`src/rtl/led_pkg.sv`:
```
// Shared definitions for the USER_LED PWM fader: default widths, the brightness
// level type and the saturating decay helper.
package led_pkg;

    localparam int LED_W_DEF = 9;
    localparam int PWM_W_DEF = 8;

    // Brightness level at the default PWM resolution.
    typedef logic [PWM_W_DEF-1:0] lvl_t;

    // Linear decay that bottoms out at zero instead of wrapping to a bright level.
    function automatic int unsigned decay_sub(input int unsigned lvl, input int unsigned step);
        return (lvl > step) ? (lvl - step) : 0;
    endfunction

endpackage

```
`src/rtl/led_pwm_fader_rst_sync.sv`:
```
// Two-flop reset synchronizer: reset asserts immediately (no clock needed) and
// releases cleanly on the second rising clock edge after the input goes high.
module rst_sync (
    input  logic i_clk,
    input  logic i_arst_n,
    output logic o_rst_n
);

    logic r_meta;
    logic r_sync;

    // Shift a 1 through two flops once the asynchronous reset is released.
    always_ff @(posedge i_clk or negedge i_arst_n) begin
        if (!i_arst_n) begin
            r_meta <= 1'b0;
            r_sync <= 1'b0;
        end else begin
            r_meta <= 1'b1;
            r_sync <= r_meta;
        end
    end

    assign o_rst_n = r_sync;

endmodule

```
`src/rtl/led_pwm_fader.sv`:
```
// PWM dimmer with comet-tail afterglow for the USER_LED pins. Lit pattern bits
// drive their LED at bright_max; bits that go dark fade out in linear steps.
module led_pwm_fader
    import led_pkg::*;
#(
    parameter int LED_W       = LED_W_DEF,
    parameter int PWM_W       = PWM_W_DEF,
    parameter int DECAY_DIV_W = 16,
    parameter int DECAY_STEP  = 16
) (
    input  logic             OSC_50m,
    input  logic             FPGA_RSTn,
    input  logic [LED_W-1:0] led_in,
    input  logic             led_in_vld,
    input  logic [PWM_W-1:0] bright_max,
    output logic [LED_W-1:0] USER_LED
);

    logic                   w_rst_n;
    logic [PWM_W-1:0]       r_pwm_cnt;
    logic [DECAY_DIV_W-1:0] r_div_cnt;
    logic [LED_W-1:0]       r_pat_q;
    logic                   w_tick;
    logic [LED_W-1:0]       w_pat_eff;

    rst_sync u_rst_sync (
        .i_clk    (OSC_50m),
        .i_arst_n (FPGA_RSTn),
        .o_rst_n  (w_rst_n)
    );

    // Free-running PWM phase and decay prescaler.
    always_ff @(posedge OSC_50m or negedge w_rst_n) begin
        if (!w_rst_n) begin
            r_pwm_cnt <= '0;
            r_div_cnt <= '0;
        end else begin
            r_pwm_cnt <= r_pwm_cnt + PWM_W'(1);
            r_div_cnt <= r_div_cnt + DECAY_DIV_W'(1);
        end
    end

    // Hold the most recent pattern delivered by the upstream generator.
    always_ff @(posedge OSC_50m or negedge w_rst_n) begin
        if (!w_rst_n) begin
            r_pat_q <= '0;
        end else if (led_in_vld) begin
            r_pat_q <= led_in;
        end
    end

    // One decay step whenever the prescaler is about to wrap.
    assign w_tick    = &r_div_cnt;
    // The pattern that governs this cycle: a fresh strobe overrides the held copy.
    assign w_pat_eff = led_in_vld ? led_in : r_pat_q;

    for (genvar gi = 0; gi < LED_W; gi++) begin : g_led
        logic [PWM_W-1:0] r_lvl;
        logic [PWM_W-1:0] w_lvl_next;
        logic             r_led;

        // Lit bits follow bright_max; unlit bits fade from wherever they are.
        always_comb begin
            w_lvl_next = r_lvl;
            if (led_in_vld && led_in[gi]) begin
                w_lvl_next = bright_max;
            end else if (!led_in_vld && r_pat_q[gi]) begin
                w_lvl_next = bright_max;
            end else if (w_tick && !w_pat_eff[gi]) begin
                w_lvl_next = PWM_W'(decay_sub(32'(r_lvl), DECAY_STEP));
            end
        end

        // Level register and registered PWM compare for this LED.
        always_ff @(posedge OSC_50m or negedge w_rst_n) begin
            if (!w_rst_n) begin
                r_lvl <= '0;
                r_led <= 1'b0;
            end else begin
                r_lvl <= w_lvl_next;
                r_led <= (r_lvl > r_pwm_cnt);
            end
        end

        assign USER_LED[gi] = r_led;
    end

endmodule

```
`config.mk`:
```
export PLATFORM = asap7
export DESIGN_NAME = led_pwm_fader
export DESIGN_NICKNAME = d
export VERILOG_FILES = /design/src/rtl/led_pkg.sv /design/src/rtl/led_pwm_fader_rst_sync.sv /design/src/rtl/led_pwm_fader.sv
export SDC_FILE = /design/constraint.sdc
export NUM_CORES = 1
export LEC_CHECK = 0
export ABC_AREA = 1
export BUFFER_PORTS_ARGS = -buffer_cell BUFx2_ASAP7_75t_R
export CORE_MARGIN = 1.5
export CORE_UTILIZATION = 55
export CORNER = TC
export CTS_BUF_LIST = BUFx8_ASAP7_75t_R
export CTS_CLUSTER_SIZE = 25
export DETAILED_ROUTE_END_ITERATION = 12
export PLACE_DENSITY = 0.86
export SYNTH_ARGS = -nofsm -noshare
export SYNTH_HDL_FRONTEND = slang
export SYNTH_HIERARCHICAL = 1
export SYNTH_MINIMUM_KEEP_SIZE = 0
export SYNTH_SLANG_ARGS = --single-unit
```
`constraint.sdc`:
```
# times in ps, capacitances in fF
create_clock -name OSC_50m -period 360 [get_ports OSC_50m]
set_input_delay 18 -clock OSC_50m [delete_from_list [all_inputs] [get_ports OSC_50m]]
set_output_delay 18 -clock OSC_50m [all_outputs]
set_load 1 [all_outputs]
```
==> key figures, run 1 <==
Critical path
  • Req. time, crit path: between 400 and 500 ps
  • Setup slack, reg-to-reg: between 40 and 50 ps
  • Critical path arrival: about 350 ps
  • R2r startpoint: r_div_cnt[0]
  • Crit start category: flip-flop
  • Worst Setup End Kind: flip-flop
  • Crit path kind: flip-flop to flip-flop
  • R2r endpoint: g_led[4].r_lvl[3]
  • R2r worst-path depth: 6
  • Largest fanout on the critical path: 13

Cells and area
  • Final Util: 0.619
  • Fin area: ~140 um2
  • Area growth from synthesis to layout: 10.6%
  • Commonest cells after routing, fill and taps aside: NAND2x1 (196), INVx1 (117), TIEHIx1 (117), DFFASRHQNx1 (116), OAI21x1 (108)
  • Fraction of layout cells with a size suffix above 1: 0.216
  • Commonest non-fill, non-tap cell in the layout: NAND2x1
  • Layout filler cell count: 1085
  • Diodes inserted: 0
  • Nets: between 1000 and 1500

Routing
  • DRC Markers: 0
  • WL M4: 237 um
  • Detailed Route WL: about 2300 um
  • Pre-antenna DRT Iters: 4
  • M3 wire length: 1230 um
  • Final ANT Viol Nets: 0
  • M2 wire length: 783 um
  • DR vias: ~8100
  • Via-to-Cell Ratio: 6.73
  • Iter 0 DRT Violations: 108
  • Avg WL per Cell: 1.91 um

Clock network
  • Post_cts resized: 0
  • Skew-Pair Late Insertion Delay: about 62 ps
  • CTS tree: done
  • Htree depth: 4
  • Worst-path clk slew: between 15 and 20 ps
  • Hold Buf Count CTS: 14
  • Root Buffer Master: BUFx8
  • Inserted Clock Buffers: 17
  • CTS Sinks: roughly 120
  • Max clock buf depth: 2
  • Post-CTS Setup Repair Bufs: 0

Yosys
  • Mean cell area of the mapped netlist: around 0.13 um2
  • Post-synth ARST share: 1.00
  • Number of synthesized register bits: 116
  • Synthesized area: between 100 and 150 um2
  • Synth cell types: 29
  • Ys Warns: 33
  • Register area share after synthesis: 0.352
  • Synth Flop Type: DFFASRHQNx1
  • Post-Syn Instances: a little over 900

Pwr
  • Power per cell area: around 13000 mW/mm2
  • P_leak: 91.3 nW
  • Worst VDD drop: roughly 4.8 mV

Place
  • Port-buffer cells: 28
  • Placed standard-cell area: ~130 um2
  • GP Congestion: 0.584
  • HPWL after detailed placement: between 1500 and 2000 um

Global routing
  • Vias in the first global route: around 7500
  • Largest net degree at the start of global routing: 52
  • Global route overflow: 0
  • Gr usage total: 0.0885
  • First-pass GRT wire length: 3680 um

Die
  • Core Rows: 55
  • Die width: 18.1 um
  • Die Ht: 18.1 um
  • I/O pin cnt: 29
  • Starting density of the core: 0.560
  • Full die area: approximately 330 um2
  • Core Area: between 200 and 250 um2

STA
  • Slew @ Worst Pin: ~170 ps
  • Worst slew margin: 0.459
  • Period utilisation layout: 0.866
  • Endpoints failing setup: 0
  • Final min period: approximately 310 ps
  • Fmax achieved: ~3200 MHz
  • RSZ-0062 raised after global routing: no
  • Worst clock skew: 3.98 ps
  • Max-slew violations: 0
  • Final hold violations: 0
  • Final TNS setup: 0 ps

Worst hold path
  • Hold_sp: led_in[3]
  • Class of the worst hold path: input port to flip-flop
  • Worst hold endpoint: r_pat_q[3]
  • Hold Path Depth: 4

Job
  • # Max-Cap Violations: 0

Status
  • Status: finished clean
flip-flops by register name, indices dropped and copies added (netlist names):
signal and flops:
u_rst_sync/o_rst_n 1, r_pat_q 9, r_div_cnt 16, u_rst_sync/r_meta 1
g_led.r_led 9, r_pwm_cnt 8, g_led.r_lvl 72
cell usage after synthesis (3+ instances only):
library cell | count | share of area
AOI21x1 | 57 | 0.053
INVx1 | 116 | 0.041
NAND3x1 | 12 | 0.015
XOR2x2 | 45 | 0.058
MAJx2 | 18 | 0.019
NOR2x1 | 65 | 0.046
XNOR2x2 | 30 | 0.039
OR3x1 | 4 | 0.0028
BUFx3 | 7 | 0.0049
BUFx4f | 5 | 0.0047
OAI21x1 | 108 | 0.10
AND3x1 | 17 | 0.012
BUFx2 | 29 | 0.017
NAND2x2 | 3 | 0.0035
OR2x2 | 6 | 0.0042
INVx2 | 3 | 0.0014
OA21x2 | 3 | 0.0025
AO21x1 | 8 | 0.0056
AOI22x1 | 34 | 0.040
NOR2x2 | 7 | 0.0082
AND2x2 | 20 | 0.014
DFFASRHQNx1 | 116 | 0.35
BUFx6f | 7 | 0.0082
NAND2x1 | 196 | 0.14
worst max-delay path, stage by stage (launching register included):
cell         delay [ps]
DFFASRHQNx1          74
NOR2x2               26
NAND2x2              24
NOR2x2               44
NAND2x2              62
AOI21x1              33
OAI21x1              19
power breakdown:
part           switching [mW]  internal [mW]  total (mW)
clock                   0.163          0.193       0.356
combinational           0.464          0.393       0.857
sequential              0.158          0.481       0.639
kinds of logic after synthesis:
kind of cell    Yosys count  synth area share
compound gates          210             0.202
xor+xnor                 75            0.0964
fa+ha+maj                18            0.0189
buf+inv                 171            0.0822
flops                   116             0.352
other cells               2          0.000701
simple gates            334             0.247
stage by stage:
| step | power, mW | setup WS [ps] | cells | hold slack, ps |
|---|---|---|---|---|
| 5_1_grt | 1.92 | 38.4 | 1201 | 1.60 |
| 6_report | 1.85 | 48.3 | 1201 | 2.87 |
| 3_5_place_dp | 1.50 | 52.2 | 1155 | 10.6 |
| 4_1_cts | 1.86 | 52.3 | 1201 | 1.19 |
| 2_1_floorplan | 1.43 | 96.4 | 1041 | -3.16 |
| 3_3_place_gp | 1.48 | 58.3 | 1155 | 10.4 |
cell type report:
| class | count | area (um2) | share of cell area |
|---|---|---|---|
| inverter | 121 | 5.39 | 0.0391 |
| timing repair buffer | 68 | 5.51 | 0.0399 |
| sequential | 116 | 44.0 | 0.319 |
| multi-input combinational | 637 | 70.5 | 0.511 |
| clock inverter | 13 | 1.02 | 0.00740 |
| tap | 110 | 3.21 | 0.0232 |
| clock buffer | 19 | 3.32 | 0.0241 |
| tie | 117 | 5.12 | 0.0371 |
metal layers:
layer  share of wire  GRT usage  up-vias
M7                 0          0        -
M6                 0          0        0
M5             0.019     0.0177        0
M4              0.10     0.0176       46
M3              0.54      0.194      442
M2              0.34      0.199     4491
M1                 -          -     3104
worst max path at each step:
stage	slack, ps	from	depth (start not counted)	to
after floorplan	96	r_div_cnt[0]	7	g_led[0].r_lvl[4]
after global placement	58	r_div_cnt[0]	6	g_led[7].r_lvl[0]
after detailed placement	52	r_div_cnt[0]	6	g_led[4].r_lvl[0]
after CTS	52	r_div_cnt[0]	7	r_div_cnt[13]
after global routing	38	r_div_cnt[0]	6	g_led[0].r_lvl[1]
final	48	r_div_cnt[0]	6	g_led[4].r_lvl[3]
Note: power is estimated with default switching activity, not from simulation.
==> inputs of run 2 (changes only) <==
--- a/config.mk
+++ b/config.mk
@@ -14,6 +14,7 @@
 export CTS_CLUSTER_SIZE = 25
 export DETAILED_ROUTE_END_ITERATION = 12
 export PLACE_DENSITY = 0.86
+export REMOVE_ABC_BUFFERS = 1
 export SYNTH_ARGS = -nofsm -noshare
 export SYNTH_HDL_FRONTEND = slang
 export SYNTH_HIERARCHICAL = 1
==> run 2 against run 1 <==
  * Largest cell class unchanged
  * Non-clock buffer count down 2
  * First-iteration DRC count rose by 11%
  * Critical path depth is the same
  * Clock power rose by 2%
  * Highest routed layer unchanged
  * Wire length is 1.2% higher
  * Global-route usage is 0.13 points higher
==> key figures, run 2 (synthesis results as in run 1) <==
Place
  • GP Congestion: ~0.58
  • Port-buffer cells: 28
  • HPWL after detailed placement: 1640 um
  • DP Worst Slack: ~53 ps

STA
  • Final hold violations: 0
  • RSZ-0062 raised after global routing: no
  • Final min period: ~310 ps
  • Slew @ Worst Pin: approximately 170 ps
  • Worst slew margin: 0.470
  • Final TNS setup: 0 ps
  • Setup ws final: around 46 ps
  • Endpoints failing setup: 0
  • Max-slew violations: 0
  • Worst clock skew: roughly 5.3 ps
  • Fmax achieved: between 3000 and 4000 MHz
  • Period utilisation layout: 0.872

Cells and area
  • Diodes inserted: 0
  • Commonest non-fill, non-tap cell in the layout: NAND2x1
  • Nets: about 1100
  • Area growth from synthesis to layout: 10.7%
  • Max FFs per register: slightly above 70
  • Commonest cells after routing, fill and taps aside: NAND2x1 (196), TIEHIx1 (117), INVx1 (116), DFFASRHQNx1 (116), OAI21x1 (108)
  • Biggest regs: g_led.r_lvl (72), r_div_cnt (16)
  • Largest Register: g_led.r_lvl
  • Fraction of layout cells with a size suffix above 1: 0.216

Routing
  • Via-to-Cell Ratio: about 6.7
  • Final ANT Viol Nets: 0
  • Pre-antenna DRT Iters: 4
  • Detailed Route WL: around 2300 um
  • Iter 0 DRT Violations: 120
  • Avg WL per Cell: between 1.5 and 2 um
  • DR vias: slightly above 8000
  • DRC Markers: 0

Clock network
  • CTS Sinks: 116
  • Root Buffer Master: BUFx8
  • Inserted Clock Buffers: 17
  • CTS tree: done
  • Skew-Pair Late Insertion Delay: 65 ps
  • Max clock buf depth: 2
  • Worst-path clk slew: between 15 and 20 ps
  • Htree depth: 4
  • Post-CTS Setup Repair Bufs: 0

Global routing
  • Largest net degree at the start of global routing: 51
  • Gr usage total: 0.0897
  • Vias in the first global route: around 7600
  • First-pass GRT wire length: roughly 3700 um
  • Global route overflow: 0

Critical path
  • Crit path kind: flip-flop to flip-flop
  • Worst Setup End Kind: flip-flop
  • Crit start category: flip-flop
  • Largest fanout on the critical path: 13
  • Req. time, crit path: approximately 400 ps
  • Critical path arrival: about 360 ps

Pwr
  • Sequential Power Share: 0.344
  • Logic pwr share: 0.462
  • Clk pwr share: 0.195
  • Net Sw Power: approximately 800 uW
  • Power per cell area: ~13000 mW/mm2
  • Worst VDD drop: between 4 and 5 mV
  • P_leak: 91.1 nW
  • Cell Int Power: roughly 1.1 mW
  • Sw frac: 0.429
  • Total chip power: 1.86 mW

Die
  • I/O pin cnt: 29
  • Core Rows: 55
  • Core Area: between 200 and 250 um2
  • Die width: roughly 18 um
  • Starting density of the core: 0.560
  • Full die area: 326 um2
  • Die Ht: 18.1 um

Status
  • Status: finished clean

Job
  • # Max-Cap Violations: 0

Worst hold path
  • Class of the worst hold path: input port to asynchronous set/reset pin
run 2: layout make-up:
type	count	area, um2
Tap cell	110	3.21
Clock buffer	18	3.15
Tie cell	117	5.12
Timing Repair Buffer	66	5.38
Clock inverter	14	1.47
Sequential cell	116	44.0
Fill cell	1095	84.8
Inverter	121	5.39
Multi-Input combinational cell	637	70.5
run 2: repair_timing:
action / in CTS / in global routing
setup endpoints to repair: 0 / 0
hold endpoints to repair: 9 / 0
hold buffers: 15 / 0
resized for setup: 0 / 0
run 2: stage by stage:
step | std cells | hold WS (ps) | utilization | area (um2)
3_3_place_gp | 1152 | 10.5 | 0.594 | 132
2_1_floorplan | 991 | -3.16 | - | 125
4_1_cts | 1199 | 0.814 | 0.620 | 138
5_1_grt | 1199 | 0.636 | 0.620 | 138
6_report | 1199 | 1.96 | 0.620 | 138
3_5_place_dp | 1152 | 10.5 | 0.594 | 132
run 2: path summary, 6_finish.rpt:
check                                    from                  to  slack (ps)  cells past startpoint
max                              r_div_cnt[0]   g_led[1].r_lvl[1]          46                      6
min                                 FPGA_RSTn  u_rst_sync/o_rst_n           2                      5
max reg2reg                      r_div_cnt[0]   g_led[1].r_lvl[1]          46                      6
min reg2reg                 u_rst_sync/r_meta  u_rst_sync/o_rst_n          53                      1
max in group asynchronous  u_rst_sync/o_rst_n   g_led[5].r_lvl[1]         171                      2
min in group OSC_50m            bright_max[3]   g_led[6].r_lvl[3]           4                      3
run 2: routing by layer:
metal	up-vias	share of wire	wire, um	track usage
M3	456	0.53	1240	0.195
M2	4462	0.33	775	0.200
M1	3100	-	-	-
M4	48	0.11	260	0.0180
M6	0	0	0	0
M5	0	0.021	48	0.0209
M7	-	0	0	0
run 2: power groups by stage:
| stage | sequential [mW] | clock, mW | combinational [mW] |
|---|---|---|---|
| final | 0.639 | 0.362 | 0.858 |
| after global routing | 0.649 | 0.379 | 0.903 |
| after CTS | 0.639 | 0.366 | 0.859 |
| after detailed placement | 0.647 | 0 | 0.853 |
| after global placement | 0.644 | 0 | 0.841 |
| after floorplan | 0.627 | 0 | 0.767 |
run 2: worst max-delay path: stages (launching register included):
cell and delay (ps):
DFFASRHQNx1 74, NOR2x2 26, NAND2x2 24, NOR2x2 42
NAND2x2 63, AOI21x1 34, OAI21x1 18
==> inputs of run 3 (changes only) <==
--- a/config.mk
+++ b/config.mk
@@ -13,8 +13,9 @@
 export CTS_BUF_LIST = BUFx8_ASAP7_75t_R
 export CTS_CLUSTER_SIZE = 25
 export DETAILED_ROUTE_END_ITERATION = 12
-export PLACE_DENSITY = 0.86
+export PLACE_DENSITY_LB_ADDON = 0.15
 export REMOVE_ABC_BUFFERS = 1
+export SETUP_SLACK_MARGIN = 50.0
 export SYNTH_ARGS = -nofsm -noshare
 export SYNTH_HDL_FRONTEND = slang
 export SYNTH_HIERARCHICAL = 1
==> run 3 against run 2 <==
  * Maximum frequency rose by 4.1%
  * Clock skew increased by 0.38 ps
  * Hold slack better by 0.77 ps
  * Global-route usage fell by 0.090 points
  * Count of clock-buffer cells in the layout unchanged
  * Setup slack improved by 12 ps
  * Final cell count is 0.42% lower
  * Combinational power is 0.9% lower
  * Utilization down 0.27 points
  * First-iteration DRC count decreased by 22%
==> key figures, run 3 (synthesis results as in run 1) <==
Status
  • Status: finished clean

Critical path
  • Critical path arrival: 342 ps
  • Crit path kind: flip-flop to flip-flop
  • Worst path slowest cell: DFFASRHQNx1
  • WP buf/inv: 0
  • Most frequent CP cell: NOR2x2
  • R2r worst-path depth: 6
  • Largest fanout on the critical path: 13
  • Critical Path Max Stage Delay: ~74 ps
  • Req. time, crit path: about 400 ps
  • R2r endpoint: g_led[5].r_lvl[5]
  • Setup slack, reg-to-reg: slightly below 60 ps
  • Crit start category: flip-flop
  • Delay-heaviest family, CP: simple AND/OR/NAND/NOR gates
  • Crit-path cells: NOR2x2, NAND2x2, NOR2x2, AOI21x1, NAND2x1, OAI21x1
  • R2r startpoint: r_div_cnt[0]
  • Worst Setup End Kind: flip-flop

Pwr
  • Cell Int Power: between 1 and 1.5 mW
  • Sequential Power Share: 0.348
  • Logic pwr share: 0.462
  • Worst VDD drop: 3.90 mV
  • Sw frac: 0.426
  • Clk pwr share: 0.190
  • P_leak: between 90 and 100 nW
  • Power per cell area: 13400 mW/mm2
  • Total chip power: ~1.8 mW
  • Net Sw Power: between 700 and 800 uW

Routing
  • Final ANT Viol Nets: 0
  • Via-to-Cell Ratio: 6.67
  • Avg WL per Cell: between 1.5 and 2 um
  • DRC Markers: 0
  • Detailed Route WL: ~2300 um
  • Pre-antenna DRT Iters: 4
  • Iter 0 DRT Violations: 94
  • DR vias: ~8000

Cells and area
  • Final Util: 0.617
  • Commonest cells after routing, fill and taps aside: NAND2x1 (195), INVx1 (117), TIEHIx1 (117), DFFASRHQNx1 (116), OAI21x1 (108)
  • Biggest regs: g_led.r_lvl (72), r_div_cnt (16)
  • Fraction of layout cells with a size suffix above 1: 0.212
  • Largest Register: g_led.r_lvl
  • Nets: roughly 1100
  • Area growth from synthesis to layout: 10.2%
  • Max FFs per register: slightly above 70
  • Commonest non-fill, non-tap cell in the layout: NAND2x1
  • Diodes inserted: 0

Global routing
  • Largest net degree at the start of global routing: 55
  • Gr usage total: 0.0888
  • Global route overflow: 0
  • First-pass GRT wire length: approximately 3700 um
  • Vias in the first global route: 7232

Place
  • HPWL after detailed placement: roughly 1600 um
  • GP Congestion: 0.555
  • DP Worst Slack: just under 50 ps
  • Port-buffer cells: 28

STA
  • Worst clock skew: about 5.7 ps
  • Max-slew violations: 0
  • RSZ-0062 raised after global routing: no
  • Worst slew margin: 0.550
  • Final hold violations: 0
  • Setup ws final: 58.5 ps
  • Endpoints failing setup: 0
  • Slew @ Worst Pin: roughly 140 ps
  • Period utilisation layout: 0.838
  • Final min period: slightly above 300 ps
  • Final TNS setup: 0 ps
  • Fmax achieved: 3320 MHz

Clock network
  • Max clock buf depth: 2
  • CTS Sinks: 116
  • Skew-Pair Late Insertion Delay: approximately 64 ps
  • Root Buffer Master: BUFx8
  • Worst-path clk slew: 17 ps
  • Inserted Clock Buffers: 17
  • Htree depth: 4
  • CTS tree: done

Die
  • I/O pin cnt: 29
  • Starting density of the core: 0.560
  • Core Area: between 200 and 250 um2
  • Full die area: 326 um2
  • Die width: around 18 um
  • Die Ht: 18.1 um
  • Core Rows: 55

Worst hold path
  • Hold_sp: led_in[6]
  • Hold Path Depth: 4
  • Class of the worst hold path: input port to flip-flop
  • Worst hold endpoint: r_pat_q[6]

Job
  • # Max-Cap Violations: 0
==> run 3: changes by cell type in the layout (fill, tap and decap cells not counted), moves of 2 or more <==
| cell | previous run | this run |
|---|---|---|
| BUFx2 | 43 | 38 |
| BUFx3 | 20 | 18 |
| BUFx6f | 2 | 4 |
| INVx2 | 4 | 6 |
| INVx5 | 4 | 2 |
==> run 3: area by class of cell <==
cell class | count | area (um2)
Fill cell | 1281 | 85.4
Clock buffer | 18 | 3.15
Inverter | 121 | 5.39
Sequential cell | 116 | 44.0
Tie cell | 117 | 5.12
Multi-Input combinational cell | 637 | 70.5
Tap cell | 110 | 3.21
Clock inverter | 14 | 1.06
Timing Repair Buffer | 61 | 5.13
==> run 3: how the worst max path moves through the flow <==
stage,startpoint,endpoint,slack (ps),cells after the start
CTS,r_div_cnt[0],g_led[6].r_lvl[0],52,6
detailed placement,r_div_cnt[0],g_led[8].r_lvl[1],49,6
floorplan,r_pwm_cnt[2],r_pwm_cnt[7],52,5
finish,r_div_cnt[0],g_led[5].r_lvl[5],58,6
global placement,r_div_cnt[0],g_led[8].r_lvl[1],55,6
global route,r_div_cnt[0],g_led[5].r_lvl[5],49,6
==> run 3: per-layer routing <==
layer | wire, um | vias to the layer above | global-route usage
M7 | 0 | - | 0
M6 | 0 | 0 | 0
M5 | 30 | 0 | 0.0163
M4 | 189 | 35 | 0.0190
M3 | 1160 | 325 | 0.182
M2 | 906 | 4516 | 0.214
M1 | - | 3090 | -
==> run 3: power by group through the flow <==
stage               clock, mW  sequential (mW)  combinational, mW
floorplan                   0            0.627              0.767
global placement            0            0.647              0.844
detailed placement          0            0.648              0.850
CTS                     0.353            0.640              0.853
global route            0.366            0.651              0.897
finish                  0.350            0.640              0.850
==> run 3: repair_timing <==
action	in CTS	in global routing
pin swaps	1	1
hold endpoints to repair	7	1
hold buffers	9	1
resized for setup	0	1
setup buffers	0	2
setup endpoints to repair	2	39
==> run 3: metrics by stage <==
stage	instances	instance area, um2	hold WS [ps]
floorplan	991	125	-3.16
finish	1194	138	2.73
CTS	1191	137	0.512
global route	1194	138	1.55
global placement	1150	132	10.8
detailed placement	1150	132	11.0
==> run 3: worst register-to-register path, delay by kind of cell (launching register included) <==
kind / cells / stage delay, ps
and+or+nand+nor: 4 / 120
AOI/OAI and AO/OA: 2 / 84
DFF: 1 / 74
